<file path="src/rtl/vga_pkg.sv">
// Shared VGA timing constants and elaboration helpers.
// Holds the default 640x480@60 porch/sync figures, the total-period
// function used for H_TOTAL/V_TOTAL, and a ceil-log2 helper for
// sizing and checking counter widths.
package vga_pkg;

    // Default 640x480@60 horizontal timing (pixels)
    localparam int unsigned VGA_H_ACTIVE = 640;
    localparam int unsigned VGA_H_FP     = 16;
    localparam int unsigned VGA_H_SYNC   = 96;
    localparam int unsigned VGA_H_BP     = 48;

    // Default 640x480@60 vertical timing (lines)
    localparam int unsigned VGA_V_ACTIVE = 480;
    localparam int unsigned VGA_V_FP     = 10;
    localparam int unsigned VGA_V_SYNC   = 2;
    localparam int unsigned VGA_V_BP     = 33;

    // Pixel clock divider limits; DIV_W holds 0..CLK_DIV_MAX-1
    localparam int unsigned CLK_DIV_MAX  = 16;
    localparam int unsigned DIV_W        = 4;

    // Full period of one axis: visible + front porch + sync + back porch
    function automatic int unsigned vga_total(input int unsigned active,
                                              input int unsigned fp,
                                              input int unsigned sync,
                                              input int unsigned bp);
        return active + fp + sync + bp;
    endfunction

    // Smallest r with 2**r >= n, i.e. bits needed to count 0..n-1
    function automatic int unsigned vga_clog2(input int unsigned n);
        int unsigned r;
        r = 0;
        for (int unsigned i = 0; i < 32; i++) begin
            if ((33'd1 << i) < 33'(n)) begin
                r = i + 1;
            end
        end
        return r;
    endfunction

endpackage

</file>
<file path="src/rtl/pix_ce_div.sv">
// Pixel clock-enable divider.
// Ports:
//   clk, rst_n  board clock, synchronous active-low reset
//   en_i        run enable; low freezes the divider
//   step_c      combinational: raster advances at this clk edge
//   pix_ce_o    registered one-clk pulse per pixel, forced low while frozen
module pix_ce_div
    import vga_pkg::*;
#(
    parameter int unsigned CLK_DIV = 2
) (
    input  logic clk,
    input  logic rst_n,
    input  logic en_i,
    output logic step_c,
    output logic pix_ce_o
);

    localparam logic [DIV_W-1:0] DIV_LAST = DIV_W'(CLK_DIV - 1);

    logic [DIV_W-1:0] div_q, div_d;
    logic             tick_q, tick_d;
    logic             pix_ce_q, pix_ce_d;

    // tick_q marks a pending pixel step; it is held across en=0 so a pause
    // never drops or inserts a pixel.
    always_comb begin
        div_d    = div_q;
        tick_d   = tick_q;
        pix_ce_d = 1'b0;
        if (en_i) begin
            div_d    = (div_q == DIV_LAST) ? '0 : div_q + DIV_W'(1);
            tick_d   = (div_q == DIV_LAST);
            pix_ce_d = (div_q == DIV_LAST);
        end
    end

    always_ff @(posedge clk) begin
        if (!rst_n) begin
            div_q    <= '0;
            tick_q   <= 1'b0;
            pix_ce_q <= 1'b0;
        end else begin
            div_q    <= div_d;
            tick_q   <= tick_d;
            pix_ce_q <= pix_ce_d;
        end
    end

    assign step_c   = en_i & tick_q;
    assign pix_ce_o = pix_ce_q;

endmodule

</file>
<file path="src/rtl/vga_timing_gen.sv">
// Parametrised VGA raster timing generator.
// Ports:
//   clk, rst_n  board clock, synchronous active-low reset
//   en          run enable; low freezes all state
//   pix_ce      one-clk pulse per pixel
//   x, y        raster position, 0..H_TOTAL-1 / 0..V_TOTAL-1
//   de          inside the active area
//   hsync/vsync sync strobes with configurable polarity
//   sof, eol    start-of-frame / end-of-line pulses
//   frame_cnt   completed frames, wrapping
module vga_timing_gen
    import vga_pkg::*;
#(
    parameter int unsigned H_ACTIVE = VGA_H_ACTIVE,
    parameter int unsigned H_FP     = VGA_H_FP,
    parameter int unsigned H_SYNC   = VGA_H_SYNC,
    parameter int unsigned H_BP     = VGA_H_BP,
    parameter int unsigned V_ACTIVE = VGA_V_ACTIVE,
    parameter int unsigned V_FP     = VGA_V_FP,
    parameter int unsigned V_SYNC   = VGA_V_SYNC,
    parameter int unsigned V_BP     = VGA_V_BP,
    parameter int unsigned CLK_DIV  = 2,
    parameter logic        HS_POL   = 1'b0,
    parameter logic        VS_POL   = 1'b0,
    parameter int unsigned CNT_W    = 11,
    parameter int unsigned FC_W     = 16
) (
    input  logic             clk,
    input  logic             rst_n,
    input  logic             en,
    output logic             pix_ce,
    output logic [CNT_W-1:0] x,
    output logic [CNT_W-1:0] y,
    output logic             de,
    output logic             hsync,
    output logic             vsync,
    output logic             sof,
    output logic             eol,
    output logic [FC_W-1:0]  frame_cnt
);

    localparam int unsigned H_TOTAL = vga_total(H_ACTIVE, H_FP, H_SYNC, H_BP);
    localparam int unsigned V_TOTAL = vga_total(V_ACTIVE, V_FP, V_SYNC, V_BP);

    localparam logic [CNT_W-1:0] X_LAST   = CNT_W'(H_TOTAL - 1);
    localparam logic [CNT_W-1:0] Y_LAST   = CNT_W'(V_TOTAL - 1);
    localparam logic [CNT_W-1:0] X_ACT    = CNT_W'(H_ACTIVE);
    localparam logic [CNT_W-1:0] Y_ACT    = CNT_W'(V_ACTIVE);
    localparam logic [CNT_W-1:0] HS_FIRST = CNT_W'(H_ACTIVE + H_FP);
    localparam logic [CNT_W-1:0] HS_LAST  = CNT_W'(H_ACTIVE + H_FP + H_SYNC - 1);
    localparam logic [CNT_W-1:0] VS_FIRST = CNT_W'(V_ACTIVE + V_FP);
    localparam logic [CNT_W-1:0] VS_LAST  = CNT_W'(V_ACTIVE + V_FP + V_SYNC - 1);

    // Reject configurations the counters or divider cannot represent
    if (CNT_W < vga_clog2(H_TOTAL) || CNT_W < vga_clog2(V_TOTAL)) begin : g_bad_cnt_w
        $error("vga_timing_gen: CNT_W too small for H_TOTAL/V_TOTAL");
    end
    if (CLK_DIV == 0 || CLK_DIV > CLK_DIV_MAX) begin : g_bad_clk_div
        $error("vga_timing_gen: CLK_DIV outside 1..16");
    end

    logic             step_c;
    logic [CNT_W-1:0] x_q, x_d, y_q, y_d;
    logic [FC_W-1:0]  fc_q, fc_d;
    logic             de_q, de_d;
    logic             hs_q, hs_d;
    logic             vs_q, vs_d;
    logic             sof_q, sof_d;
    logic             eol_q, eol_d;

    pix_ce_div #(
        .CLK_DIV (CLK_DIV)
    ) u_div (
        .clk      (clk),
        .rst_n    (rst_n),
        .en_i     (en),
        .step_c   (step_c),
        .pix_ce_o (pix_ce)
    );

    // Raster advance; every decoded output is taken from the next position
    // so all of them change in the same clk as x/y.
    always_comb begin
        x_d   = x_q;
        y_d   = y_q;
        fc_d  = fc_q;
        de_d  = de_q;
        hs_d  = hs_q;
        vs_d  = vs_q;
        sof_d = 1'b0;
        eol_d = 1'b0;
        if (step_c) begin
            if (x_q == X_LAST) begin
                x_d   = '0;
                eol_d = 1'b1;
                if (y_q == Y_LAST) begin
                    y_d   = '0;
                    sof_d = 1'b1;
                    fc_d  = fc_q + FC_W'(1);
                end else begin
                    y_d = y_q + CNT_W'(1);
                end
            end else begin
                x_d = x_q + CNT_W'(1);
            end
            de_d = (x_d < X_ACT) && (y_d < Y_ACT);
            hs_d = ((x_d >= HS_FIRST) && (x_d <= HS_LAST)) ? HS_POL : ~HS_POL;
            vs_d = ((y_d >= VS_FIRST) && (y_d <= VS_LAST)) ? VS_POL : ~VS_POL;
        end
    end

    always_ff @(posedge clk) begin
        if (!rst_n) begin
            x_q   <= '0;
            y_q   <= '0;
            fc_q  <= '0;
            de_q  <= 1'b1;
            hs_q  <= ~HS_POL;
            vs_q  <= ~VS_POL;
            sof_q <= 1'b0;
            eol_q <= 1'b0;
        end else begin
            x_q   <= x_d;
            y_q   <= y_d;
            fc_q  <= fc_d;
            de_q  <= de_d;
            hs_q  <= hs_d;
            vs_q  <= vs_d;
            sof_q <= sof_d;
            eol_q <= eol_d;
        end
    end

    assign x         = x_q;
    assign y         = y_q;
    assign frame_cnt = fc_q;
    assign de        = de_q;
    assign hsync     = hs_q;
    assign vsync     = vs_q;
    assign sof       = sof_q;
    assign eol       = eol_q;

endmodule

</file>
<file path="config.mk">
export PLATFORM = asap7
export DESIGN_NAME = vga_timing_gen
export DESIGN_NICKNAME = d
export VERILOG_FILES = /design/src/rtl/vga_pkg.sv /design/src/rtl/pix_ce_div.sv /design/src/rtl/vga_timing_gen.sv
export SDC_FILE = /design/constraint.sdc
export NUM_CORES = 1
export LEC_CHECK = 0
export ABC_AREA = 0
export BUFFER_PORTS_ARGS = -buffer_cell BUFx2_ASAP7_75t_R
export CAP_MARGIN = 20
export CORE_MARGIN = 1
export CORE_UTILIZATION = 57
export CORNER = BC
export CTS_BUF_LIST = BUFx16f_ASAP7_75t_R
export DETAILED_ROUTE_END_ITERATION = 16
export GPL_TIMING_DRIVEN = 1
export PLACE_DENSITY = 0.83
export SLEW_MARGIN = 20
export SYNTH_ARGS = -nofsm -noshare
export SYNTH_HDL_FRONTEND = slang
export SYNTH_HIERARCHICAL = 1
export SYNTH_MINIMUM_KEEP_SIZE = 0
export SYNTH_SLANG_ARGS = --single-unit
</file>
<file path="constraint.sdc">
# times in ps, capacitances in fF
create_clock -name clk -period 320 [get_ports clk]
set_input_delay 0 -clock clk [delete_from_list [all_inputs] [get_ports clk]]
set_output_delay 0 -clock clk [all_outputs]
set_load 0.5 [all_outputs]
</file>
==> metrics, run 1 <==
Max stage delay cell, worst path=AND5x1_ASAP7_75t_R; Total Neg Setup Slack=0 ps; maximum capacitance violations=0; Setup Slack @ Placement=58.19 ps; half-perimeter wire length of the detailed placement result=between 400 and 500 um; Main synth FF type=DFFHQNx1_ASAP7_75t_R; Final Instance Count excl. Fillers=about 420; M2 layer wirelength in the final routing=approximately 260 um; power density over the cells=between 10,000 and 15,000 mW/mm^2; Post-Synthesis Cells=~310; Iteration-0 DRC Markers=96; flop and latch count out of synthesis=just under 50; Final Wtd Congestion=approximately 0.54; final instance area=between 40 and 50 sq um; fin crit period=roughly 260 ps; commonest cells after routing, fill and taps aside=INVx1_ASAP7_75t_R (57), DFFHQNx1_ASAP7_75t_R (49), BUFx2_ASAP7_75t_R (47), AND3x1_ASAP7_75t_R (21), AND2x2_ASAP7_75t_R (21); mean number of vias per cell=6.552; vias in the first global route=~2,600; share of the synthesized area in compound gates (AO/OA/AOI/OAI)=roughly 15%; setup clock skew after layout=3.062 ps; max-slew violation count=0; Data arrival, critical path=around 280 ps; Worst-Margin Slew=approximately 110 ps; count of unresolved DRC violations after routing=0; area of combinational cells with multiple inputs=approximately 21 sq um; Worst Path Required=between 300 and 400 ps; worst hold slack=approximately 4.4 ps; synthesized-area fraction occupied by xor and xnor cells=a little under a tenth; maximum number of pins on one net before global-route repair=42; Vert. Die Dim=~10 um; TritonCTS clock tree=done; WL/cell=1.593 um; worst relative slew slack=between 60 and 70%; Starting Density=between 50% and 60%; area of the die=105.4 sq um; clock tree root driver cell=BUFx16f_ASAP7_75t_R; number of fill cells=between 300 and 400; total setup buffers inserted after CTS=0; detailed-route via count=2,719; ordered cell list for the critical path=AND4x1 -> AND5x1 -> AND5x1 -> AND3x1 -> XNOR2x2 -> AND2x2; number of clock sinks=between 40 and 50; M3 routed WL=~330 um; most prevalent standard cell on the critical path=AND5x1_ASAP7_75t_R; critical path startpoint category=flip-flop; overflow left after global routing=0; maximum clock insertion buffer count=2; Resized Gates After CTS=0; post-synthesis cell area=~39 sq um; Period Utilization, post-route=between 80% and 90%; timing-limited maximum frequency=between 3000 and 4000 MHz; number of nets at the end of the flow=357; Total GRT Usage=roughly 7.6%; largest incremental delay on the critical path=around 60 ps; main combinational cell family by area after synthesis=simple AND/OR/NAND/NOR gates; total nets after synthesis=316; global-route wire length before repair=between 1000 and 1500 um; total number of yosys warnings=33; Hold WC Path Type=in2reg; I/O pin total=47; commonest non-fill, non-tap cell in the layout=INVx1_ASAP7_75t_R; static leakage=between 0.02 and 0.03 uW; clock latency at the later pin of the worst-skew pair=~33 ps; antenna diode instance count=0; placed cell area=around 43 sq um; synthesized area per cell=approximately 0.12 sq um; share of synthesized registers carrying an async set or reset=0%; Port Buffers=46; number of cells in the design after placement=406; area growth from synthesis to layout=15.20%; post-synthesis share of cell area spent on full adders, half adders and majority gates=0%; number of hold buffers added after CTS=1; width of the die=just over 10 um; maximum fanout along the worst path=12; outcome=complete, no violations; sum of routed wire length over all layers=661 um; distinct cell type count after synthesis=35; core region area=between 60 and 70 sq um; sequential share of the synthesized area=36.69%; worst vdd ir=a little under 4000 uV; register cell area after layout=~14 sq um; number of nets with antenna violations after routing=0; ratio of cells with drive above 1 in the final layout=a little under 40%; type of the worst setup path=reg2reg; total clock buffers created by CTS=5; Detail Route M4 WL=~47 um; final hold violations=0; number of endpoints failing setup at the final stage=0; Setup crit end kind=flip-flop; count of TritonRoute iterations in the first routing pass=3; row count=30; H-tree level count=2; Clk pin slew, worst setup/hold paths=about 11 ps; setup repair after global routing missed its margin=no; Simple-Gate Fraction of Synth Area=29.54%; worst setup slack after layout=between 50 and 60 ps
## worst paths after layout
check	from	end	slack, ps	depth (start not counted)
setup / recovery	y[5]	frame_cnt[14]	60	6
hold / removal	en	u_div/pix_ce_o	4	3
setup reg to reg	y[5]	frame_cnt[14]	60	6
hold reg to reg	de	de	52	2
## per-layer routing
layer / global-route usage, % / vias up / part of all wire (%)
M7: 0 / - / 0
M6: 0 / 0 / 0
M5: 2.609 / 0 / 3.3
M4: 2.246 / 35 / 7.1
M3: 15.68 / 125 / 49
M2: 16.40 / 1440 / 40
M1: - / 1119 / -
## logic make-up after synthesis
family          count (synthesis)
xor+xnor                       22
compound gates                 52
buf+inv                        73
flops                          49
simple gates                  117
## worst max-delay path, delay by kind of cell, from the launching register on
kind | cells | cell delay [ps]
flip-flops | 1 | 54
AND/OR/NAND/NOR | 5 | 170
XOR/XNOR | 1 | 23
## cell usage after synthesis (8+ instances only)
| library cell | instances | area share [%] |
|---|---|---|
| AND2x2_ASAP7_75t_R | 21 | 4.7 |
| INVx1_ASAP7_75t_R | 57 | 6.4 |
| OA21x2_ASAP7_75t_R | 19 | 5.0 |
| AND4x1_ASAP7_75t_R | 9 | 2.4 |
| OR3x1_ASAP7_75t_R | 15 | 3.4 |
| XNOR2x2_ASAP7_75t_R | 20 | 8.2 |
| AND3x1_ASAP7_75t_R | 21 | 4.7 |
| DFFHQNx1_ASAP7_75t_R | 49 | 37 |
| BUFx2_ASAP7_75t_R | 11 | 2.1 |
| AO21x1_ASAP7_75t_R | 8 | 1.8 |
| AOI21x1_ASAP7_75t_R | 11 | 3.3 |
| NOR2x1_ASAP7_75t_R | 12 | 2.7 |
## cell type report
| class | count | area share (%) |
|---|---|---|
| clock buffers | 5 | 3.575 |
| clock inverters | 3 | 0.3900 |
| inverters | 59 | 5.850 |
| multi-input cells | 191 | 46.60 |
| flip-flops and latches | 49 | 31.85 |
| well taps | 60 | 3.900 |
| repair buffers | 48 | 7.832 |
## sequential cells by signal, indices dropped and copies added (netlist names), 4 cells and up
name,cells
y,11
u_div/div_q,4
x,11
frame_cnt,16
## power breakdown
| part | switching, uW | total (uW) | internal, uW |
|---|---|---|---|
| logic | 9.49 | 16.5 | 6.95 |
| registers | 2.10 | 237 | 234 |
| clock network | 91.1 | 236 | 145 |
## metrics by stage
stage / power [uW] / util (%)
floorplan: 256.4 / -
global placement: 259.3 / 64.69
detailed placement: 259.2 / 64.69
CTS: 492.5 / 67.48
global route: 497.7 / 67.48
finish: 489.5 / 67.48
No activity file was read; power rests on OpenSTA's default activity.
==> run 2: changes to the inputs <==
--- a/config.mk
+++ b/config.mk
@@ -5,16 +5,16 @@
 export SDC_FILE = /design/constraint.sdc
 export NUM_CORES = 1
 export LEC_CHECK = 0
-export ABC_AREA = 0
+export ABC_AREA = 1
 export BUFFER_PORTS_ARGS = -buffer_cell BUFx2_ASAP7_75t_R
 export CAP_MARGIN = 20
 export CORE_MARGIN = 1
-export CORE_UTILIZATION = 57
+export CORE_UTILIZATION = 59
 export CORNER = BC
 export CTS_BUF_LIST = BUFx16f_ASAP7_75t_R
 export DETAILED_ROUTE_END_ITERATION = 16
 export GPL_TIMING_DRIVEN = 1
-export PLACE_DENSITY = 0.83
+export PLACE_DENSITY = 0.84
 export SLEW_MARGIN = 20
 export SYNTH_ARGS = -nofsm -noshare
 export SYNTH_HDL_FRONTEND = slang
==> constraint.sdc (replaced) <==
# times in ps, capacitances in fF
create_clock -name clk -period 260 [get_ports clk]
set_input_delay 0 -clock clk [delete_from_list [all_inputs] [get_ports clk]]
set_output_delay 0 -clock clk [all_outputs]
set_load 0.5 [all_outputs]
==> run 2 against run 1 <==
Net effect: final cell count grew 24%; register-to-register slack lost 53 ps; synthesized area grew 24%; maximum frequency grew 2.9%; clock power grew 29%; global-route usage grew 1.0 points; sequential power grew 25%; wire length grew 29%; worst hold slack lost 1.5 ps; largest cell class unchanged.
==> metrics, run 2 <==
M2 layer wirelength in the final routing=328 um (+25%); critical path startpoint category=flip-flop; TritonCTS clock tree=done; static leakage=0.03561 uW (+19%); Total GRT Usage=8.643% (+1.0 points); most prevalent standard cell on the critical path=NOR2x2_ASAP7_75t_R; area growth from synthesis to layout=13.60%; number of endpoints failing setup at the final stage=0 (unchanged); count of buffering cells on the critical path with inverters included=0 (unchanged); I/O pin total=47 (unchanged); width of the die=11.03 um (+7.5%); largest cells by area after synthesis=DFFHQNx1_ASAP7_75t_R (30%), NOR2x1_ASAP7_75t_R (8.7%), NAND2x1_ASAP7_75t_R (7.5%); row count=33 (+10%); detailed-route via count=3,344 (+23%); maximum clock insertion buffer count=2 (unchanged); number of nets at the end of the flow=449 (+26%); crit path from=x[0]; Total Neg Setup Slack=0 ps (unchanged); Max stage delay cell, worst path=DFFHQNx1_ASAP7_75t_R; maximum fanout along the worst path=13 (+1); Worst Reg2Reg Path Length in Cells=9 (+3); sequential share of the synthesized area=29.69% (-7.0 points); Setup Slack @ Placement=1.080 ps (-57.11 ps); core region area=79.87 sq um (+20%); largest incremental delay on the critical path=50 ps (-10 ps); maximum number of pins on one net before global-route repair=31 (-26%); ordered cell list for the critical path=NOR2x2 -> NAND2x2 -> NOR2x2 -> AND2x4 -> NAND2x2 -> NOR2x2 -> NOR2x1 -> AO21x1 -> AND2x4; count of TritonRoute iterations in the first routing pass=2 (-1); M3 routed WL=437 um (+34%); commonest cells after routing, fill and taps aside=INVx1_ASAP7_75t_R (56), DFFHQNx1_ASAP7_75t_R (49), NOR2x1_ASAP7_75t_R (48), BUFx2_ASAP7_75t_R (47), NAND2x1_ASAP7_75t_R (41); Setup crit end kind=flip-flop; distinct cell type count after synthesis=29 (-17%); Hold WC Path Type=in2reg; timing-limited maximum frequency=3952 MHz (+2.9%); H-tree level count=2 (unchanged); setup repair after global routing missed its margin=no; Final Wtd Congestion=0.5408 (+0.48%); area fraction of the dominant cell type after synthesis=29.69% (-7.0 points); Iteration-0 DRC Markers=85 (-11%); endpoint of the worst-slack reg-to-reg timing path=frame_cnt[2]; final instance area=54.68 sq um (+22%); Final Util=68.46% (+0.98 points); Detail Route M4 WL=63 um (+34%); vias in the first global route=3,180 (+22%); Vert. Die Dim=11.03 um (+7.5%); worst setup slack after layout=6.948 ps (-52.60 ps); flop and latch count out of synthesis=49 (unchanged); global-route wire length before repair=1410 um (+29%); clock latency at the later pin of the worst-skew pair=33 ps (about the same); source of the worst register-to-register timing path=x[0]; placed cell area=52.59 sq um (+22%); count of unresolved DRC violations after routing=0 (unchanged); number of clock sinks=49 (unchanged); mean number of vias per cell=6.519 (-0.51%); Data arrival, critical path=277 ps (-6 ps); area of the die=121.7 sq um (+15%); total clock buffers created by CTS=5 (unchanged); antenna diode instance count=0 (unchanged); WL/cell=1.659 um (+4.1%); Main synth FF type=DFFHQNx1_ASAP7_75t_R; outcome=complete, no violations; ratio of cells with drive above 1 in the final layout=30.43% (-8.7 points); overflow left after global routing=0 (unchanged); CP Capture Point=frame_cnt[2]; commonest cells in the synthesized netlist=INVx1_ASAP7_75t_R (56), DFFHQNx1_ASAP7_75t_R (49), NOR2x1_ASAP7_75t_R (48); final hold violations=0 (unchanged); Port Buffers=46 (unchanged); worst relative slew slack=58.62% (-6.9 points); fin crit period=253.1 ps (-7.401 ps); worst reg-to-reg setup slack=7 ps (-53 ps); setup clock skew after layout=3.327 ps (+0.2658 ps); commonest non-fill, non-tap cell in the layout=INVx1_ASAP7_75t_R; number of nets with antenna violations after routing=0 (unchanged); largest delay contributor family on the critical path=simple AND/OR/NAND/NOR gates; type of the worst setup path=reg2reg; Period Utilization, post-route=97.33% (+16 points); max-slew violation count=0 (unchanged); Worst Path Required=284 ps (-58 ps); total nets after synthesis=403 (+28%); Worst-Margin Slew=132.4 ps (+22.19 ps); dominant cell by count in the synthesized netlist=INVx1_ASAP7_75t_R; Post-Synthesis Cells=400 (+28%); synthesized area per cell=0.1203 sq um (-3.3%); Clk pin slew, worst setup/hold paths=12 ps (about the same); sum of routed wire length over all layers=851 um (+29%); post-synthesis cell area=48.13 sq um (+24%); number of fill cells=443 (+24%); share of synthesized registers carrying an async set or reset=0% (unchanged); library cell with the largest summed area after synthesis=DFFHQNx1_ASAP7_75t_R; Largest register FFs=16 (unchanged); power density over the cells=11,860 mW/mm^2 (+8.7%); half-perimeter wire length of the detailed placement result=628.8 um (+29%); clock tree root driver cell=BUFx16f_ASAP7_75t_R; worst vdd ir=4830 uV (+25%); maximum capacitance violations=0 (unchanged); total number of yosys warnings=33 (unchanged); Crit. path cell count=9 (+3); Starting Density=60.26% (+1.7 points)
-- run 2: worst register-to-register path, delay by kind of cell (launching register included) --
| family | cells | stage delay [ps] |
|---|---|---|
| and+or+nand+nor | 8 | 178 |
| DFF | 1 | 50 |
| AOI/OAI and AO/OA | 1 | 15 |
-- run 2: through the flow --
step / std cells / hold slack (ps) / total power (uW)
after CTS: 512 / 3.107 / 651.2
final: 513 / 2.958 / 648.7
after detailed placement: 503 / 26.77 / 352.3
after global placement: 503 / 27.06 / 351.8
after global routing: 513 / 4.672 / 660.1
after floorplan: 400 / -0.5718 / 343.0
-- run 2: what timing repair did --
action                                  CTS  global route
setup buffers                             0             0
hold endpoints to repair                  3             0
gates resized for setup                   0             1
hold buffers                              1             0
endpoints found under the setup margin    0            11
-- run 2: area by class of cell --
| cell class | count | area, sq um | share of cell area (%) |
|---|---|---|---|
| flip-flops and latches | 49 | 14.29 | 26.13 |
| well taps | 66 | 1.925 | 3.520 |
| clock inverters | 3 | 0.2624 | 0.4800 |
| inverters | 60 | 2.712 | 4.960 |
| repair buffers | 55 | 4.126 | 7.547 |
| clock buffers | 5 | 1.604 | 2.933 |
| multi-input cells | 275 | 29.76 | 54.43 |
-- run 2: how the worst min path moves through the flow --
stage / startpoint / end / slack (ps) / cells past startpoint
after floorplan: rst_n / u_div/div_q[3] / -0.6 / 2
after global placement: en / u_div/tick_q / 27 / 3
after detailed placement: en / u_div/tick_q / 27 / 3
after CTS: en / u_div/tick_q / 3 / 4
after global routing: en / u_div/tick_q / 5 / 4
final: en / u_div/tick_q / 3 / 4
-- run 2: cell families (layout without fill, tap and decap cells) --
| family | Yosys count | after routing | synth area share (%) |
|---|---|---|---|
| xor gates and xnor gates | 19 | 19 | 6.331 |
| buffers and inverters | 77 | 123 | 8.785 |
| DFF | 49 | 49 | 29.69 |
| AOI/OAI and AO/OA | 92 | 92 | 20.51 |
| and+or+nand+nor | 163 | 164 | 34.69 |
-- run 2: metal layers --
metal	share of wire [%]	vias up	global-route usage (%)
M1	-	1365	-
M5	2.6	0	2.184
M6	0	0	0
M3	51	155	18.69
M4	7.4	34	2.431
M2	39	1790	18.42
M7	0	-	0
-- run 2: report_power, final --
part / internal [uW] / switching [uW] / total [uW]
Clock: 183 / 122 / 304
Combinational: 19.5 / 27.7 / 47.2
Sequential: 292 / 5.30 / 297
Total: 494 / 155 / 649
==> run 3: changes to the inputs <==
--- a/config.mk
+++ b/config.mk
@@ -15,6 +15,7 @@
 export DETAILED_ROUTE_END_ITERATION = 16
 export GPL_TIMING_DRIVEN = 1
 export PLACE_DENSITY = 0.84
+export RECOVER_POWER = 50
 export SLEW_MARGIN = 20
 export SYNTH_ARGS = -nofsm -noshare
 export SYNTH_HDL_FRONTEND = slang
==> run 3 against run 2 <==
Net effect: die area unchanged; worst hold slack about the same; critical endpoint unchanged; clock-buffer cell count stayed put; via count fell by 0.15%; largest cell class unchanged.
==> metrics, run 3 (synthesis gave the netlist of run 2 again) <==
commonest non-fill, non-tap cell in the layout=INVx1_ASAP7_75t_R; number of nets at the end of the flow=449 (unchanged); fin crit period=253.2 ps (+0.1671 ps); worst hold slack=2.933 ps (-0.02445 ps); number of nets with antenna violations after routing=0 (unchanged); Largest register FFs=16 (unchanged); maximum fanout along the worst path=13 (unchanged); worst setup slack after layout=6.781 ps (-0.1671 ps); timing-limited maximum frequency=3949 MHz (about the same); ratio of cells with drive above 1 in the final layout=29.75% (-0.67 points); Final Util=68.31% (-0.15 points); endpoint of the worst-slack reg-to-reg timing path=frame_cnt[2]; Clk pin slew, worst setup/hold paths=12 ps (about the same); Worst Path Required=284 ps (about the same); area growth from synthesis to layout=13.36%; critical path startpoint category=flip-flop; commonest cells after routing, fill and taps aside=INVx1_ASAP7_75t_R (58), NOR2x1_ASAP7_75t_R (49), DFFHQNx1_ASAP7_75t_R (49), BUFx2_ASAP7_75t_R (49), NAND2x1_ASAP7_75t_R (41); global-route wire length before repair=1410 um (unchanged); clock latency at the later pin of the worst-skew pair=33 ps (about the same); detailed-route via count=3,339 (-0.15%); count of TritonRoute iterations in the first routing pass=2 (unchanged); outcome=complete, no violations; launch point of the worst hold path=en; worst relative slew slack=58.46% (-0.16 points); ordered cell list for the critical path=NOR2x2 -> NAND2x2 -> NOR2x2 -> AND2x4 -> NAND2x2 -> NOR2x2 -> NOR2x1 -> AO21x1 -> AND2x4; source of the worst register-to-register timing path=x[0]; placed cell area=52.59 sq um (unchanged); static leakage=0.03544 uW (-0.48%); count of unresolved DRC violations after routing=0 (unchanged); WL/cell=1.659 um (unchanged); overflow left after global routing=0 (unchanged); setup repair after global routing missed its margin=no; worst reg-to-reg setup slack=7 ps (about the same); number of clock sinks=49 (unchanged); Final Wtd Congestion=0.5408 (unchanged); area of the die=121.7 sq um (unchanged); Setup crit end kind=flip-flop; type of the worst setup path=reg2reg; width of the die=11.03 um (unchanged); Data arrival, critical path=277 ps (about the same); antenna diode instance count=0 (unchanged); max-slew violation count=0 (unchanged); worst hold path depth=4 (unchanged); fraction of power consumed by combinational cells=7.2% (about the same); Vert. Die Dim=11.03 um (unchanged); TritonCTS clock tree=done; maximum clock insertion buffer count=2 (unchanged); Total Neg Setup Slack=0 ps (unchanged); internal portion of total power=493.8 uW (about the same); share of total power in the clock network=47.0% (about the same); Period Utilization, post-route=97.39% (about the same); number of endpoints failing setup at the final stage=0 (unchanged); Hold WC Path Type=in2reg; Worst-Margin Slew=132.9 ps (+0.5055 ps); sw frac=23.80% (-0.027 points); Starting Density=60.26% (unchanged); Max stage delay cell, worst path=DFFHQNx1_ASAP7_75t_R; Iteration-0 DRC Markers=74 (-13%); Port Buffers=46 (unchanged); largest incremental delay on the critical path=50 ps (about the same); H-tree level count=2 (unchanged); I/O pin total=47 (unchanged); final instance area=54.56 sq um (-0.21%); total clock buffers created by CTS=5 (unchanged); sum of routed wire length over all layers=851 um (unchanged); capture endpoint of the worst hold path=u_div/tick_q; Switch Pwr=154.3 uW (-0.20%); maximum capacitance violations=0 (unchanged); final hold violations=0 (unchanged); maximum number of pins on one net before global-route repair=31 (unchanged); fraction of power consumed by sequential logic=45.8% (about the same); half-perimeter wire length of the detailed placement result=628.8 um (unchanged); core region area=79.87 sq um (unchanged); row count=33 (unchanged); power density over the cells=11,880 mW/mm^2 (+0.13%); Setup Slack @ Placement=1.080 ps (unchanged); mean number of vias per cell=6.509 (-0.15%); vias in the first global route=3,180 (unchanged); worst vdd ir=4827 uV (about the same); Total GRT Usage=8.643% (unchanged); Worst Reg2Reg Path Length in Cells=9 (unchanged); setup clock skew after layout=3.321 ps (-0.006500 ps); clock tree root driver cell=BUFx16f_ASAP7_75t_R; most prevalent standard cell on the critical path=NOR2x2_ASAP7_75t_R
[run 3: cell types whose count changed in the layout (fill, tap and decap cells not counted)]
cell,previous run,this run
INVx2_ASAP7_75t_R,3,1
NOR2x1_ASAP7_75t_R,48,49
BUFx2_ASAP7_75t_R,47,49
NOR2x2_ASAP7_75t_R,7,6
INVx1_ASAP7_75t_R,56,58
BUFx3_ASAP7_75t_R,8,6
[run 3: how the worst max path moves through the flow]
| stage | startpoint | end | slack (ps) |
|---|---|---|---|
| floorplan | x[0] | frame_cnt[8] | 22 |
| global placement | x[0] | frame_cnt[2] | 8 |
| detailed placement | x[0] | frame_cnt[12] | 1 |
| CTS | x[1] | frame_cnt[2] | 5 |
| global route | x[0] | frame_cnt[1] | 1 |
| finish | x[0] | frame_cnt[2] | 7 |
[run 3: timing repair]
| item | 4_1_cts | 5_1_grt |
|---|---|---|
| hold buffers | 1 | 0 |
| setup buffers | 0 | 0 |
| setup endpoints to repair | 0 | 11 |
| resized for setup | 0 | 1 |
| hold endpoints to repair | 3 | 0 |
[run 3: area by class of cell]
cell class                 instances  area (sq um)
sequential                        49         14.29
tap                               66         1.925
fill                             448         25.31
inverter                          60         2.683
timing repair buffer              55         4.097
multi-input combinational        275         29.70
clock buffer                       5         1.604
clock inverter                     3        0.2624
[run 3: worst max-delay path: cells and delay by family, from the launching register on]
family          cells  cell delay [ps]
simple gates        8              168
flops               1               50
compound gates      1               15
[run 3: power groups by stage]
stage | logic [uW] | registers (uW) | clock network, uW
after floorplan | 38.6 | 304 | 0
after global placement | 46.5 | 305 | 0
after detailed placement | 46.7 | 306 | 0
after CTS | 47.2 | 298 | 306
after global routing | 49.1 | 297 | 313
final | 46.9 | 297 | 304
[run 3: per-stage QoR]
stage                     total power (uW)  std cells
after detailed placement             352.3        503
after CTS                            651.2        512
final                                648.1        513
after global routing                 659.5        513
after global placement               351.8        503
after floorplan                      343.0        400
[run 3: routing by layer]
| metal | vias to the layer above | wire, um | GRT usage (%) |
|---|---|---|---|
| M6 | 0 | 0 | 0 |
| M4 | 34 | 65 | 2.431 |
| M5 | 0 | 22 | 2.184 |
| M1 | 1365 | - | - |
| M7 | - | 0 | 0 |
| M3 | 162 | 436 | 18.69 |
| M2 | 1778 | 325 | 18.42 |
